File: src/rtl/word_serializer.sv
// Parallel-in, serial-out word serializer: one signed word per frame, shifted
// out MSB-first under valid/ready back-pressure, with a frame_done pulse.
module word_serializer #(
  parameter int BUS_WIDTH = 8
) (
  input  logic                        clk,
  input  logic                        rst_n,
  input  logic                        load_valid,
  output logic                        load_ready,
  input  logic signed [BUS_WIDTH-1:0] load_data,
  output logic                        ser_out,
  output logic                        ser_valid,
  input  logic                        ser_ready,
  output logic                        frame_start,
  output logic                        frame_done,
  output logic                        busy
);
  localparam int CW = $clog2(BUS_WIDTH);
  localparam logic [CW-1:0] CNT_MAX = CW'(BUS_WIDTH - 1);

  typedef enum logic {IDLE, SHIFT} state_t;

  state_t               state_q, state_d;
  logic [BUS_WIDTH-1:0] shreg_q, shreg_d;
  logic [CW-1:0]        cnt_q, cnt_d;
  logic                 done_q, done_d;
  logic                 beat;

  always_ff @(posedge clk or negedge rst_n) begin
    if (!rst_n) begin
      state_q <= IDLE;
      shreg_q <= '0;
      cnt_q   <= '0;
      done_q  <= 1'b0;
    end else begin
      state_q <= state_d;
      shreg_q <= shreg_d;
      cnt_q   <= cnt_d;
      done_q  <= done_d;
    end
  end

  assign beat = (state_q == SHIFT) && ser_ready;

  always_comb begin
    state_d = state_q;
    shreg_d = shreg_q;
    cnt_d   = cnt_q;
    done_d  = 1'b0;
    case (state_q)
      IDLE: begin
        if (load_valid) begin
          shreg_d = load_data;
          cnt_d   = CNT_MAX;
          state_d = SHIFT;
        end
      end
      SHIFT: begin
        // load_valid is deliberately ignored here; the word in flight owns shreg
        if (beat) begin
          if (cnt_q == '0) begin
            state_d = IDLE;
            done_d  = 1'b1;
          end else begin
            shreg_d = {shreg_q[BUS_WIDTH-2:0], 1'b0};
            cnt_d   = cnt_q - 1'b1;
          end
        end
      end
      default: state_d = IDLE;
    endcase
  end

  assign load_ready  = (state_q == IDLE);
  assign ser_valid   = (state_q == SHIFT);
  assign busy        = (state_q == SHIFT);
  assign ser_out     = (state_q == SHIFT) ? shreg_q[BUS_WIDTH-1] : 1'b0;
  assign frame_start = (state_q == SHIFT) && (cnt_q == CNT_MAX);
  assign frame_done  = done_q;
endmodule

File: config.mk
export PLATFORM = ihp-sg13g2
export DESIGN_NAME = word_serializer
export DESIGN_NICKNAME = d
export VERILOG_FILES = /design/src/rtl/word_serializer.sv
export SDC_FILE = /design/constraint.sdc
export NUM_CORES = 1
export LEC_CHECK = 0
export ABC_AREA = 1
export BUFFER_PORTS_ARGS = -buffer_cell sg13g2_buf_4
export CORE_AREA = 24 24 87 90
export DETAILED_ROUTE_END_ITERATION = 10
export DIE_AREA = 0 0 111 114
export PLACE_DENSITY = 0.59
export SYNTH_ARGS = -nofsm -noshare
export SYNTH_HDL_FRONTEND = slang
export SYNTH_SLANG_ARGS = --single-unit
File: constraint.sdc
create_clock -name clk -period 1.3 [get_ports clk]
set_clock_uncertainty 0.2 [all_clocks]
set_input_delay 0.13 -clock clk [delete_from_list [all_inputs] [get_ports clk]]
set_output_delay 0.13 -clock clk [all_outputs]
set_load 0.03 [all_outputs]
# After elaboration in Yosys (flattened, before gate mapping)
# Index checks and enable logic that the tools add are counted.
[op_classes]
reduce_logical = 4
eq_ne = 4
bitwise = 1
addsub = 1
mux = 16
[op_table]
columns = ["operator", "count"]
rows = [
  ["2-to-1 mux 8 bit", 3],
  ["one-hot mux 8 bit (2 select lines)", 1],
  ["2-to-1 mux 3 bit", 3],
  ["2-to-1 mux 1 bit", 7],
  ["one-hot mux 3 bit (2 select lines)", 1],
  ["!= test 2 bit (second input constant)", 2],
  ["equality test 3 bit (second input constant)", 1],
  ["logical NOT 3 bit", 1],
  ["AND reduction 3 bit", 1],
  ["subtractor 3 x 1 -> 3 bit (second input constant)", 1],
  ["logical AND 1 bit", 2],
  ["!= test 2 x 1 -> 1 bit (second input constant)", 1],
  ["one-hot mux 1 bit (2 select lines)", 1],
  ["NOT 1 bit", 1],
]
[totals]
wordCells = 30
reg_bits = 13
out_inout_bits = 6

# Logic depth before layout (Yosys ltp)
# Gate-level depths: netlist of the first run.
[depth]
depth_word = 4
ltp_mapped = 6

# Worst setup path before layout of the first run
# Ideal clock, no wire load.
[synth_timing]
path_type = "register to register"
start = "reg state_q (netlist: busy)"
end = "reg shreg_q[1]"
arrival_ps = 725
stages_incl_launch_ff = 7
required_ps = 980
setup_slack_ps = 255
setup_time_ps = 120
path_cell_list = "dfrbpq_1 -> inv_2 -> buf_8 -> buf_8 -> o21ai_1 -> nand2b_1 -> nand2_1"
[synth_via]
elab_chain_cells = 3
elab_cells_between_ends = 7
[synth_rtl]
columns = ["item", "line_no", "rtl"]
rows = [
  ["start: declaration", "23", "state_t state_q, state_d;"],
  ["start signal: assignment", "36", "state_q <= state_d;"],
  ["NOT 1 bit (*)", "n/a", ""],
  ["via load_ready", "9", "output logic load_ready,"],
  ["!= test 2 bit (no source line)", "n/a", ""],
  ["AND reduction 3 bit (no source line)", "n/a", ""],
  ["end signal: assignment", "37", "shreg_q <= shreg_d;"],
  ["end: declaration", "24", "logic [BUS_WIDTH-1:0] shreg_q, shreg_d;"],
]
# Mark *: on every way through the listed nets, which the timed path passes. The rest lies on a longest branch.
# A chain may end at the register's enable or synchronous reset.

# Worst setup path in the final report of the first run
[layout_timing]
start = "in ser_ready"
end = "reg shreg_q[7]"
[layout_via]
elab_chain_cells = 3
[layout_rtl]
columns = ["item", "line_no", "rtl"]
rows = [
  ["start: declaration", "13", "input logic ser_ready,"],
  ["logical AND 1 bit", "43", "assign beat = (state_q == SHIFT) && ser_ready;"],
  ["!= test 2 x 1 -> 1 bit (no source line)", "n/a", ""],
  ["AND reduction 3 bit (no source line)", "n/a", ""],
]
# No other way between the ends.

==> impl_summary.log, run 1 <==
INFO  metric status = completed
INFO  metric final_nets = 130
INFO  metric fmax = slightly above 800 MHz
INFO  metric worst_ir_drop_vdd = 6050 µV
INFO  metric netlist_area = 1300 µm²
INFO  metric drt_pre_antenna_iters = 4
INFO  metric timing.final.hold_violations = 0
INFO  metric place.port_buffers = 17
INFO  metric final_max_slew_viol_count = 0
INFO  metric synth.yosys.warnings = 1
INFO  metric p_int = between 0.001 and 0.0015 W
INFO  metric drc = 0
INFO  metric period_needed = 1.21 ns
INFO  metric die_area = 12700 µm²
INFO  metric drv_cap = 0
INFO  metric tap_cells = 0
INFO  metric tightest_slew = 0.210 ns
INFO  metric power_switching = 0.000556 W
INFO  metric detailedRoute.firstIterationViolations = 60
INFO  metric grt_pass1_wl = slightly above 4000 µm
INFO  metric critical_path_peak_fanout = 6
INFO  metric clock_path_buffers = 2
INFO  metric syn-mean-instance-area = 14.8 µm²
INFO  metric layout_worst_path_cycle_share = 93.0%
INFO  metric slew_headroom = about nine tenths
INFO  metric htree_levels = 1
INFO  metric die_y = 114 µm
INFO  metric ant_nets = 0
INFO  metric antennaDiodeCount = 0
INFO  metric number_of_antenna_violations_at_the_first_check_in_global_routing = 0
INFO  metric sequential_fraction_of_the_synthesis_area = 49.0%
INFO  metric num_rows = 16
INFO  metric power.sequential.fraction = 49.1%
INFO  metric power.share.switching = 31.6%
INFO  metric cts_inserted_buffers = 3
INFO  metric p_per_area = 1050 nW/µm²
INFO  metric critical_path_class = in -> reg
INFO  metric power.share.combinational = a little over two fifths
INFO  metric grt_pass1_vias = 678
INFO  metric maximum_number_of_pins_on_one_net_before_global_route_repair = 9
INFO  metric clk_pin_slew_worst_paths = 0.08 ns
INFO  metric drive_gt1_share = about 23%
INFO  metric detail_route.wirelength = 2470 µm
INFO  metric start_util = 34.2%
INFO  metric power.total = 0.00176 W
INFO  metric globalRouteOverflowTotal = 0
INFO  metric cts_tree = done
INFO  metric final-setup-viol-count = 0
INFO  metric utilization = 43.8%
INFO  metric cellLeakagePower = approximately 140 nW
INFO  metric gp_routability_congestion = roughly 0.48
INFO  metric postSynthRegisterBits = 13
INFO  metric synthesis.instances = approximately 90
INFO  metric fin_setup_tns = 0 ns
INFO  metric crit_required = around 1.2 ns
INFO  metric area_delta_synth_final = 28.0%
INFO  metric critical_path.endpoint_type = flop
INFO  metric fanout_violations = 0
INFO  metric setup_repair_after_global_routing_missed_its_margin = no
INFO  metric clock_sink_count = 13
INFO  metric start_kind = primary input
INFO  metric post_drt_wl_per_cell = 21.1 µm
INFO  metric io-pin-count = 18
INFO  metric holdCritPathClass = in -> reg
INFO  metric clk_root_buffer_cell = buf_2
INFO  metric synth.distinct_cells = 15
INFO  metric num_vias = 620
INFO  metric design_area = 1670 µm²
INFO  metric drt-vias-per-instance = 5.30
INFO  metric fillCellCount = 252
INFO  metric arrival = ~1.1 ns
INFO  metric dp_hpwl = roughly 1900 µm
INFO  metric syn-num-nets = 100
INFO  metric placed_area = between 1500 and 2000 µm²
INFO  metric globalRouteTotalUtil = under 10%
INFO  metric core_box_area = 3800 µm²
INFO  metric clk_latency = 0.18 ns
INFO  metric clkPwrFrac = 7.6%
INFO  metric die_width = between 100 and 150 µm
-- power groups by stage --
| stage | combinational, W | sequential, W | clock (W) |
|---|---|---|---|
| 6_report | 0.000761 | 0.000862 | 0.000133 |
| 5_1_grt | 0.000853 | 0.000875 | 0.000151 |
| 4_1_cts | 0.000704 | 0.000861 | 0.000136 |
| 3_5_place_dp | 0.000680 | 0.000877 | 0 |
| 3_3_place_gp | 0.000690 | 0.000873 | 0 |
| 2_1_floorplan | 0.000539 | 0.000874 | 0 |
-- per-layer routing --
metal	up-vias	track usage (%)	wire, µm
Metal3	6	4.15	936
Metal4	0	0	28
Metal1	346	-	-
Metal5	-	0	0
Metal2	268	7.98	1500
-- registers in the layout (all words and copies together) (netlist names) --
| signal | flops |
|---|---|
| shreg_q | 8 |
| frame_done | 1 |
| busy | 1 |
| cnt_q | 3 |
-- through the flow --
| stage | worst slack (ns) | std cells | hold slack, ns |
|---|---|---|---|
| 6_report | 0.0908 | 117 | 0.0480 |
| 5_1_grt | 0.0161 | 117 | 0.0619 |
| 4_1_cts | 0.0351 | 116 | 0.0507 |
| 3_5_place_dp | 0.162 | 107 | 0.0924 |
| 3_3_place_gp | 0.216 | 107 | 0.0936 |
| 2_1_floorplan | 0.255 | 88 | 0.0270 |
-- cells by family after synthesis --
group / after synthesis / share of synthesized area (%)
compound gates: 10 / 6.97
simple gates: 53 / 34.3
buf+inv: 12 / 9.76
flops: 13 / 49.0
-- cells in the final DEF (no fill, tap or decap) --
cell           synthesis  layout
nand2_1               22      22
buf_4                  0      17
nand2b_1              14      14
dfrbpq_1              13      13
nand3_1               11      11
inv_1                  6       7
o21ai_1                7       7
buf_1                  1       6
dlygate4sd3_1          0       5
nand2_2                3       3
a21oi_1                3       3
buf_2                  1       3
buf_8                  3       2
inv_2                  1       1
nor3_1                 1       1
nor2_2                 1       1
nor2_1                 1       1
-- synthesized netlist by cell type (all sizes together) --
master	number	area [µm²]
nand2	25	192
buf	5	87.1
nor2	2	18.1
dfrbpq	13	637
nand2b	14	127
nor3	1	9.07
o21ai	7	63.5
nand3	11	99.8
a21oi	3	27.2
inv	7	39.9
-- worst max-delay path: stages --
cell and delay (ns):
dlygate4sd3_1 0.36, buf_4 0.09, nand2_1 0.08, inv_1 0.06, nand2_2 0.09, nand2_2 0.07, buf_8 0.09, nand2b_1 0.06
nand2_1 0.04
-- final timing paths --
kind,slack (ns),depth (start not counted),startpoint,endpoint
min in group asynchronous,0.32,2,rst_n,busy
max reg2reg,0.15,4,busy,shreg_q[0]
min,0.05,5,load_data[5],shreg_q[5]
max,0.09,9,ser_ready,shreg_q[7]
min reg2reg,0.11,2,shreg_q[0],shreg_q[0]
max in group asynchronous,0.29,3,rst_n,shreg_q[6]
-- cell type report --
cell class / count / area (µm²) / area share (%)
Timing Repair Buffer: 30 / 419 / 25.2
Inverter: 7 / 39.9 / 2.40
Clock buffer: 3 / 27.2 / 1.63
Clock inverter: 1 / 5.44 / 0.327
Sequential cell: 13 / 637 / 38.2
Multi-Input combinational cell: 63 / 537 / 32.2
-- what timing repair did --
action | 4_1_cts | 5_1_grt
gates resized for setup | 0 | 2
setup endpoints to repair | 0 | 6
setup buffers | 0 | 1
hold endpoints to repair | 9 | 0
hold buffers | 5 | 0
Note: power is estimated with default switching activity, not from simulation.
==> run 2: changes to the inputs <==
--- a/config.mk
+++ b/config.mk
@@ -8,9 +8,10 @@
 export ABC_AREA = 1
 export BUFFER_PORTS_ARGS = -buffer_cell sg13g2_buf_4
 export CORE_AREA = 24 24 87 90
+export CTS_CLUSTER_SIZE = 8
 export DETAILED_ROUTE_END_ITERATION = 10
 export DIE_AREA = 0 0 111 114
-export PLACE_DENSITY = 0.59
+export PLACE_DENSITY = 0.64
 export SYNTH_ARGS = -nofsm -noshare
 export SYNTH_HDL_FRONTEND = slang
 export SYNTH_SLANG_ARGS = --single-unit
==> run 2 against run 1 <==
- die area unchanged
- routed wire length decreased by 2.4%
- register-to-register slack hardly changed
- critical endpoint is now shreg_q[6]
- global-route usage hardly changed
- largest power group unchanged
- first-iteration DRC count down 15%
- sequential share of layout area grew 1.5 points
- count of clock-buffer cells in the layout did not move
- setup slack lost 0.0034 ns
- clock power barely moved
- power decreased by 4.1%
- non-clock buffer count fell by 3
==> impl_summary.log, run 2 (same netlist as run 1, synthesis figures left out) <==
INFO  metric status = completed
INFO  metric cellLeakagePower = 145 nW
INFO  metric tightest_slew = 0.207 ns
INFO  metric fillCellCount = 248
INFO  metric largest_register = shreg_q
INFO  metric period_needed = roughly 1.2 ns
INFO  metric die_width = 111 µm
INFO  metric power_switching = 0.000542 W
INFO  metric die_area = 12700 µm²
INFO  metric fmax = around 820 MHz
INFO  metric critical_path.endpoint_type = flop
INFO  metric grt_use_metal4 = 0%
INFO  metric power.share.combinational = 40.7%
INFO  metric htree_levels = 1
INFO  metric fin_setup_tns = 0 ns
INFO  metric grt_pass1_wl = 3970 µm
INFO  metric drt_pre_antenna_iters = 4
INFO  metric layout_worst_path_cycle_share = 93.3%
INFO  metric slew_headroom = between 90% and 100%
INFO  metric layout.cells.most_common_list = nand2_1, buf_4, nand2b_1
INFO  metric post_drt_wl_per_cell = roughly 21 µm
INFO  metric final_max_slew_viol_count = 0
INFO  metric number_of_antenna_violations_at_the_first_check_in_global_routing = 0
INFO  metric clock_path_buffers = 2
INFO  metric num_vias = between 600 and 700
INFO  metric cts_setup_buffers = 0
INFO  metric clk_latency = 0.18 ns
INFO  metric io-pin-count = 18
INFO  metric timing.final.hold_violations = 0
INFO  metric holdCritPathClass = in -> reg
INFO  metric power.sequential.fraction = 51.2%
INFO  metric globalRouteTotalUtil = 2.91%
INFO  metric metal2_usage = about 7%
INFO  metric drv_cap = 0
INFO  metric arrival = 1.07 ns
INFO  metric placed_cells_incl_taps = ~110
INFO  metric final_nets = 127
INFO  metric cts_inserted_buffers = 3
INFO  metric detail_route.wirelength = roughly 2400 µm
INFO  metric globalRoute.busiestLayer = Metal2
INFO  metric clk_root_buffer_cell = buf_2
INFO  metric ant_nets = 0
INFO  metric maximum_number_of_pins_on_one_net_before_global_route_repair = 9
INFO  metric tap_cells = 0
INFO  metric clk_pin_slew_worst_paths = 0.08 ns
INFO  metric largest_reg_flops = 8
INFO  metric detailedRoute.firstIterationViolations = 51
INFO  metric critical_path_peak_fanout = 7
INFO  metric drive_gt1_share = 22.8%
INFO  metric drc = 0
INFO  metric drt-vias-per-instance = 5.32
INFO  metric final-setup-viol-count = 0
INFO  metric cts_tree = done
INFO  metric gp_routability_congestion = 0.485
INFO  metric p_per_area = 1050 nW/µm²
INFO  metric core_box_area = 3800 µm²
INFO  metric antennaDiodeCount = 0
INFO  metric use_metal3 = 4.89%
INFO  metric place.port_buffers = 17
INFO  metric mostFrequentLayoutCell = nand2_1
INFO  metric globalRouteOverflowTotal = 0
INFO  metric die_y = 114 µm
INFO  metric post_layout_nonfiller_instances = 114
INFO  metric clkPwrFrac = 8.0%
INFO  metric grt_pass1_vias = 640
INFO  metric area_delta_synth_final = 23.3%
INFO  metric start_util = 34.2%
INFO  metric power.share.switching = 32.2%
INFO  metric clock_sink_count = 13
INFO  metric setup_repair_after_global_routing_missed_its_margin = no
INFO  metric critical_path_class = in -> reg
INFO  metric fanout_violations = 0
INFO  metric start_kind = primary input
INFO  metric dp_hpwl = 1830 µm
INFO  metric reg_top3 = shreg_q x8, cnt_q x3
INFO  metric num_rows = 16
INFO  metric crit_required = approximately 1.2 ns
INFO  metric p_int = about 0.0011 W
INFO  metric worst_ir_drop_vdd = 7260 µV
run 2: cell count changes in the layout (fill, tap and decap cells not counted), sizes merged:
| cell | delta |
|---|---|
| dlygate4sd3 | -1 |
| buf | -2 |
run 2: what timing repair did:
item	4_1_cts	5_1_grt
resized for setup	0	1
endpoints found under the hold margin	9	0
setup endpoints to repair	0	4
hold buffers	4	0
run 2: critical path, cell delays in order:
cell and delay (ns):
dlygate4sd3_1 0.35, buf_4 0.09, nand2_1 0.08, inv_1 0.06
nand2_2 0.08, nand2_2 0.08, buf_2 0.12, nand2b_1 0.06
nand2_1 0.03
run 2: final timing paths:
check / startpoint / endpoint / slack, ns / cells after the start
setup / recovery: ser_ready / shreg_q[6] / 0.09 / 9
hold / removal: load_data[4] / shreg_q[4] / 0.04 / 5
setup reg to reg: busy / shreg_q[6] / 0.16 / 6
hold reg to reg: shreg_q[7] / shreg_q[7] / 0.11 / 2
max in group asynchronous: rst_n / shreg_q[7] / 0.30 / 3
min in group asynchronous: rst_n / shreg_q[4] / 0.32 / 2
run 2: layout make-up:
class / count / area [µm²] / area share, %
inverter: 7 / 39.9 / 2.49
clock inverter: 1 / 5.44 / 0.339
multi-input combinational: 63 / 537 / 33.5
timing repair buffer: 27 / 357 / 22.3
clock buffer: 3 / 27.2 / 1.70
sequential: 13 / 637 / 39.7
run 2: metrics by stage:
stage          setup slack [ns]  area, µm²  utilization, %  total power (W)  hold slack (ns)
2_1_floorplan             0.255       1300               -          0.00141           0.0270
3_3_place_gp              0.215       1500            39.6          0.00155           0.0870
3_5_place_dp              0.165       1500            39.6          0.00155           0.0919
4_1_cts                  0.0601       1600            42.1          0.00170           0.0364
5_1_grt                 0.00671       1600            42.2          0.00181           0.0345
6_report                 0.0874       1600            42.2          0.00168           0.0414
run 2: routing by layer:
| metal | wire (µm) | vias to the layer above |
|---|---|---|
| Metal1 | - | 339 |
| Metal2 | 1290 | 259 |
| Metal3 | 1100 | 8 |
| Metal4 | 23 | 0 |
| Metal5 | 0 | - |
run 2: power groups by stage:
stage	registers (W)	clock network [W]	logic, W
2_1_floorplan	0.000874	0	0.000539
3_3_place_gp	0.000874	0	0.000681
3_5_place_dp	0.000876	0	0.000675
4_1_cts	0.000862	0.000138	0.000695
5_1_grt	0.000875	0.000156	0.000776
6_report	0.000863	0.000135	0.000686
==> run 3: changes to the inputs <==
--- a/config.mk
+++ b/config.mk
@@ -7,11 +7,15 @@
 export LEC_CHECK = 0
 export ABC_AREA = 1
 export BUFFER_PORTS_ARGS = -buffer_cell sg13g2_buf_4
+export CELL_PAD_IN_SITES_DETAIL_PLACEMENT = 2
+export CELL_PAD_IN_SITES_GLOBAL_PLACEMENT = 2
 export CORE_AREA = 24 24 87 90
 export CTS_CLUSTER_SIZE = 8
 export DETAILED_ROUTE_END_ITERATION = 10
 export DIE_AREA = 0 0 111 114
-export PLACE_DENSITY = 0.64
+export HOLD_SLACK_MARGIN = 0.06
+export PLACE_DENSITY = 0.89
 export SYNTH_ARGS = -nofsm -noshare
 export SYNTH_HDL_FRONTEND = slang
 export SYNTH_SLANG_ARGS = --single-unit
+export TNS_END_PERCENT = 50
==> run 3 against run 2 <==
- power grew 4.9%
- utilization grew 1.1 points
- final area grew 2.7%
- hold slack gained 0.024 ns
- highest routed layer unchanged
- largest power group unchanged
- first-iteration DRC count grew 24%
- largest cell class unchanged
- cell count grew 3.5%
- sequential power grew 0.5%
- global-route usage grew 0.91 points
- flip-flop and latch count is the same
==> impl_summary.log, run 3 (same netlist as run 1, synthesis figures left out) <==
INFO  metric holdCritPathClass = in -> reg
INFO  metric fin_setup_tns = 0 ns
INFO  metric crit-reg2reg-launch = busy
INFO  metric detailedRoute.firstIterationViolations = 63
INFO  metric drc = 0
INFO  metric timing.final.hold_violations = 0
INFO  metric die_width = 111 µm
INFO  metric fillCellCount = 261
INFO  metric r2r_setup_slack = 0.14 ns
INFO  metric tightest_slew = 0.239 ns
INFO  metric area_delta_synth_final = 26.6%
INFO  metric period_needed = roughly 1.2 ns
INFO  metric gp_routability_congestion = between 0.4 and 0.5
INFO  metric grt_pass1_vias = 758
INFO  metric mostFrequentLayoutCell = nand2_1
INFO  metric power.share.switching = 34.0%
INFO  metric crit_required = between 1 and 1.5 ns
INFO  metric die_y = between 100 and 150 µm
INFO  metric final_nets = about 130
INFO  metric worst-r2r-cell-count = 6
INFO  metric final-setup-viol-count = 0
INFO  metric grt_pass1_wl = slightly above 5000 µm
INFO  metric ant_nets = 0
INFO  metric cts_tree = done
INFO  metric utilization = 43.3%
INFO  metric critical_path_peak_fanout = 5
INFO  metric drv_cap = 0
INFO  metric htree_levels = 1
INFO  metric clk_root_buffer_cell = buf_2
INFO  metric fmax = ~800 MHz
INFO  metric die_area = ~13000 µm²
INFO  metric maximum_number_of_pins_on_one_net_before_global_route_repair = 9
INFO  metric detail_route.wirelength = approximately 3200 µm
INFO  metric cellLeakagePower = around 140 nW
INFO  metric drt_pre_antenna_iters = 4
INFO  metric worst_r2r_endpoint = shreg_q[3]
INFO  metric critical_path.endpoint_type = flop
INFO  metric place.port_buffers = 17
INFO  metric fanout_violations = 0
INFO  metric start_kind = primary input
INFO  metric cts_inserted_buffers = 3
INFO  metric min_from = load_data[2]
INFO  metric final_max_slew_viol_count = 0
INFO  metric num_vias = 682
INFO  metric p_per_area = roughly 1100 nW/µm²
INFO  metric critical_path_class = in -> reg
INFO  metric number_of_antenna_violations_at_the_first_check_in_global_routing = 0
INFO  metric globalRouteOverflowTotal = 0
INFO  metric drt-vias-per-instance = slightly below 6
INFO  metric largest_reg_flops = 8
INFO  metric start_util = around a third
INFO  metric dp_hpwl = roughly 2400 µm
INFO  metric power_switching = 0.000601 W
INFO  metric largest_register = shreg_q
INFO  metric tap_cells = 0
INFO  metric clk_pin_slew_worst_paths = ~0.07 ns
INFO  metric layout.cells.most_common_list = nand2_1, buf_4, nand2b_1
INFO  metric clkPwrFrac = 7.5%
INFO  metric clk_latency = 0.18 ns
INFO  metric core_box_area = about 3800 µm²
INFO  metric arrival = 1.10 ns
INFO  metric io-pin-count = 18
INFO  metric reg_top3 = shreg_q x8, cnt_q x3
INFO  metric drive_gt1_share = between 20% and 30%
INFO  metric antennaDiodeCount = 0
INFO  metric power.share.combinational = between 40% and 50%
INFO  metric hold-path-endpoint = shreg_q[2]
INFO  metric clock_path_buffers = 2
INFO  metric status = completed
INFO  metric layout_worst_path_cycle_share = 94.9%
INFO  metric slew_headroom = 90.4%
INFO  metric p_int = about 0.0012 W
INFO  metric power.sequential.fraction = 49.1%
INFO  metric num_rows = 16
INFO  metric post_drt_wl_per_cell = about 27 µm
INFO  metric critPathLaunch = ser_ready
INFO  metric worstHoldPathCells = 5
INFO  metric clock_sink_count = 13
INFO  metric globalRouteTotalUtil = 3.82%
INFO  metric worst_ir_drop_vdd = 9190 µV
run 3: cell types whose count changed in the layout (fill, tap and decap cells not counted):
cell / delta
dlygate4sd3_1: +1
buf_2: +3
run 3: stage by stage:
step | power, W | hold slack [ns] | instances | setup slack [ns] | area (µm²)
4_1_cts | 0.00176 | 0.0654 | 116 | 0.0191 | 1630
3_5_place_dp | 0.00162 | 0.0920 | 107 | 0.0926 | 1510
2_1_floorplan | 0.00141 | 0.0270 | 88 | 0.255 | 1300
3_3_place_gp | 0.00157 | 0.0873 | 107 | 0.212 | 1510
6_report | 0.00177 | 0.0657 | 118 | 0.0661 | 1650
5_1_grt | 0.00190 | 0.0762 | 118 | -0.0181 | 1650
run 3: metal layers:
metal	vias up	wire length, µm	track usage, %
Metal1	348	-	-
Metal3	12	1080	4.40
Metal2	322	2070	11.7
Metal4	0	78	0.231
Metal5	-	0	0
run 3: critical path, stage by stage:
cell and delay (ns):
dlygate4sd3_1 0.36, buf_4 0.10, nand2_1 0.08, inv_1 0.07
nand2_2 0.08, nand2_2 0.06, buf_2 0.11, nand2b_1 0.07
nand2_1 0.04
run 3: worst max path at each step:
stage,endpoint,slack [ns],cells past startpoint
global route,shreg_q[2],-0.02,9
CTS,cnt_q[2],0.02,9
global placement,cnt_q[0],0.21,7
finish,shreg_q[3],0.07,9
floorplan,shreg_q[1],0.26,6
detailed placement,cnt_q[2],0.09,6
run 3: cell type report:
class	instances	area [µm²]	area share, %
clock inverters	1	5.44	0.330
inverters	7	39.9	2.42
multi-input cells	63	537	32.6
repair buffers	31	401	24.3
flip-flops and latches	13	637	38.7
clock buffers	3	27.2	1.65
run 3: repair_timing:
action                                  4_1_cts  5_1_grt
resized for setup                             0        2
hold buffers                                  5        0
setup buffers                                 0        2
endpoints found under the setup margin        0       10
hold endpoints to repair                     10        0
run 3: power groups by stage:
stage / logic, W / registers [W] / clock network [W]
global route: 0.000867 / 0.000881 / 0.000156
floorplan: 0.000539 / 0.000874 / 0
CTS: 0.000753 / 0.000864 / 0.000141
detailed placement: 0.000736 / 0.000879 / 0
global placement: 0.000700 / 0.000870 / 0
finish: 0.000766 / 0.000867 / 0.000133
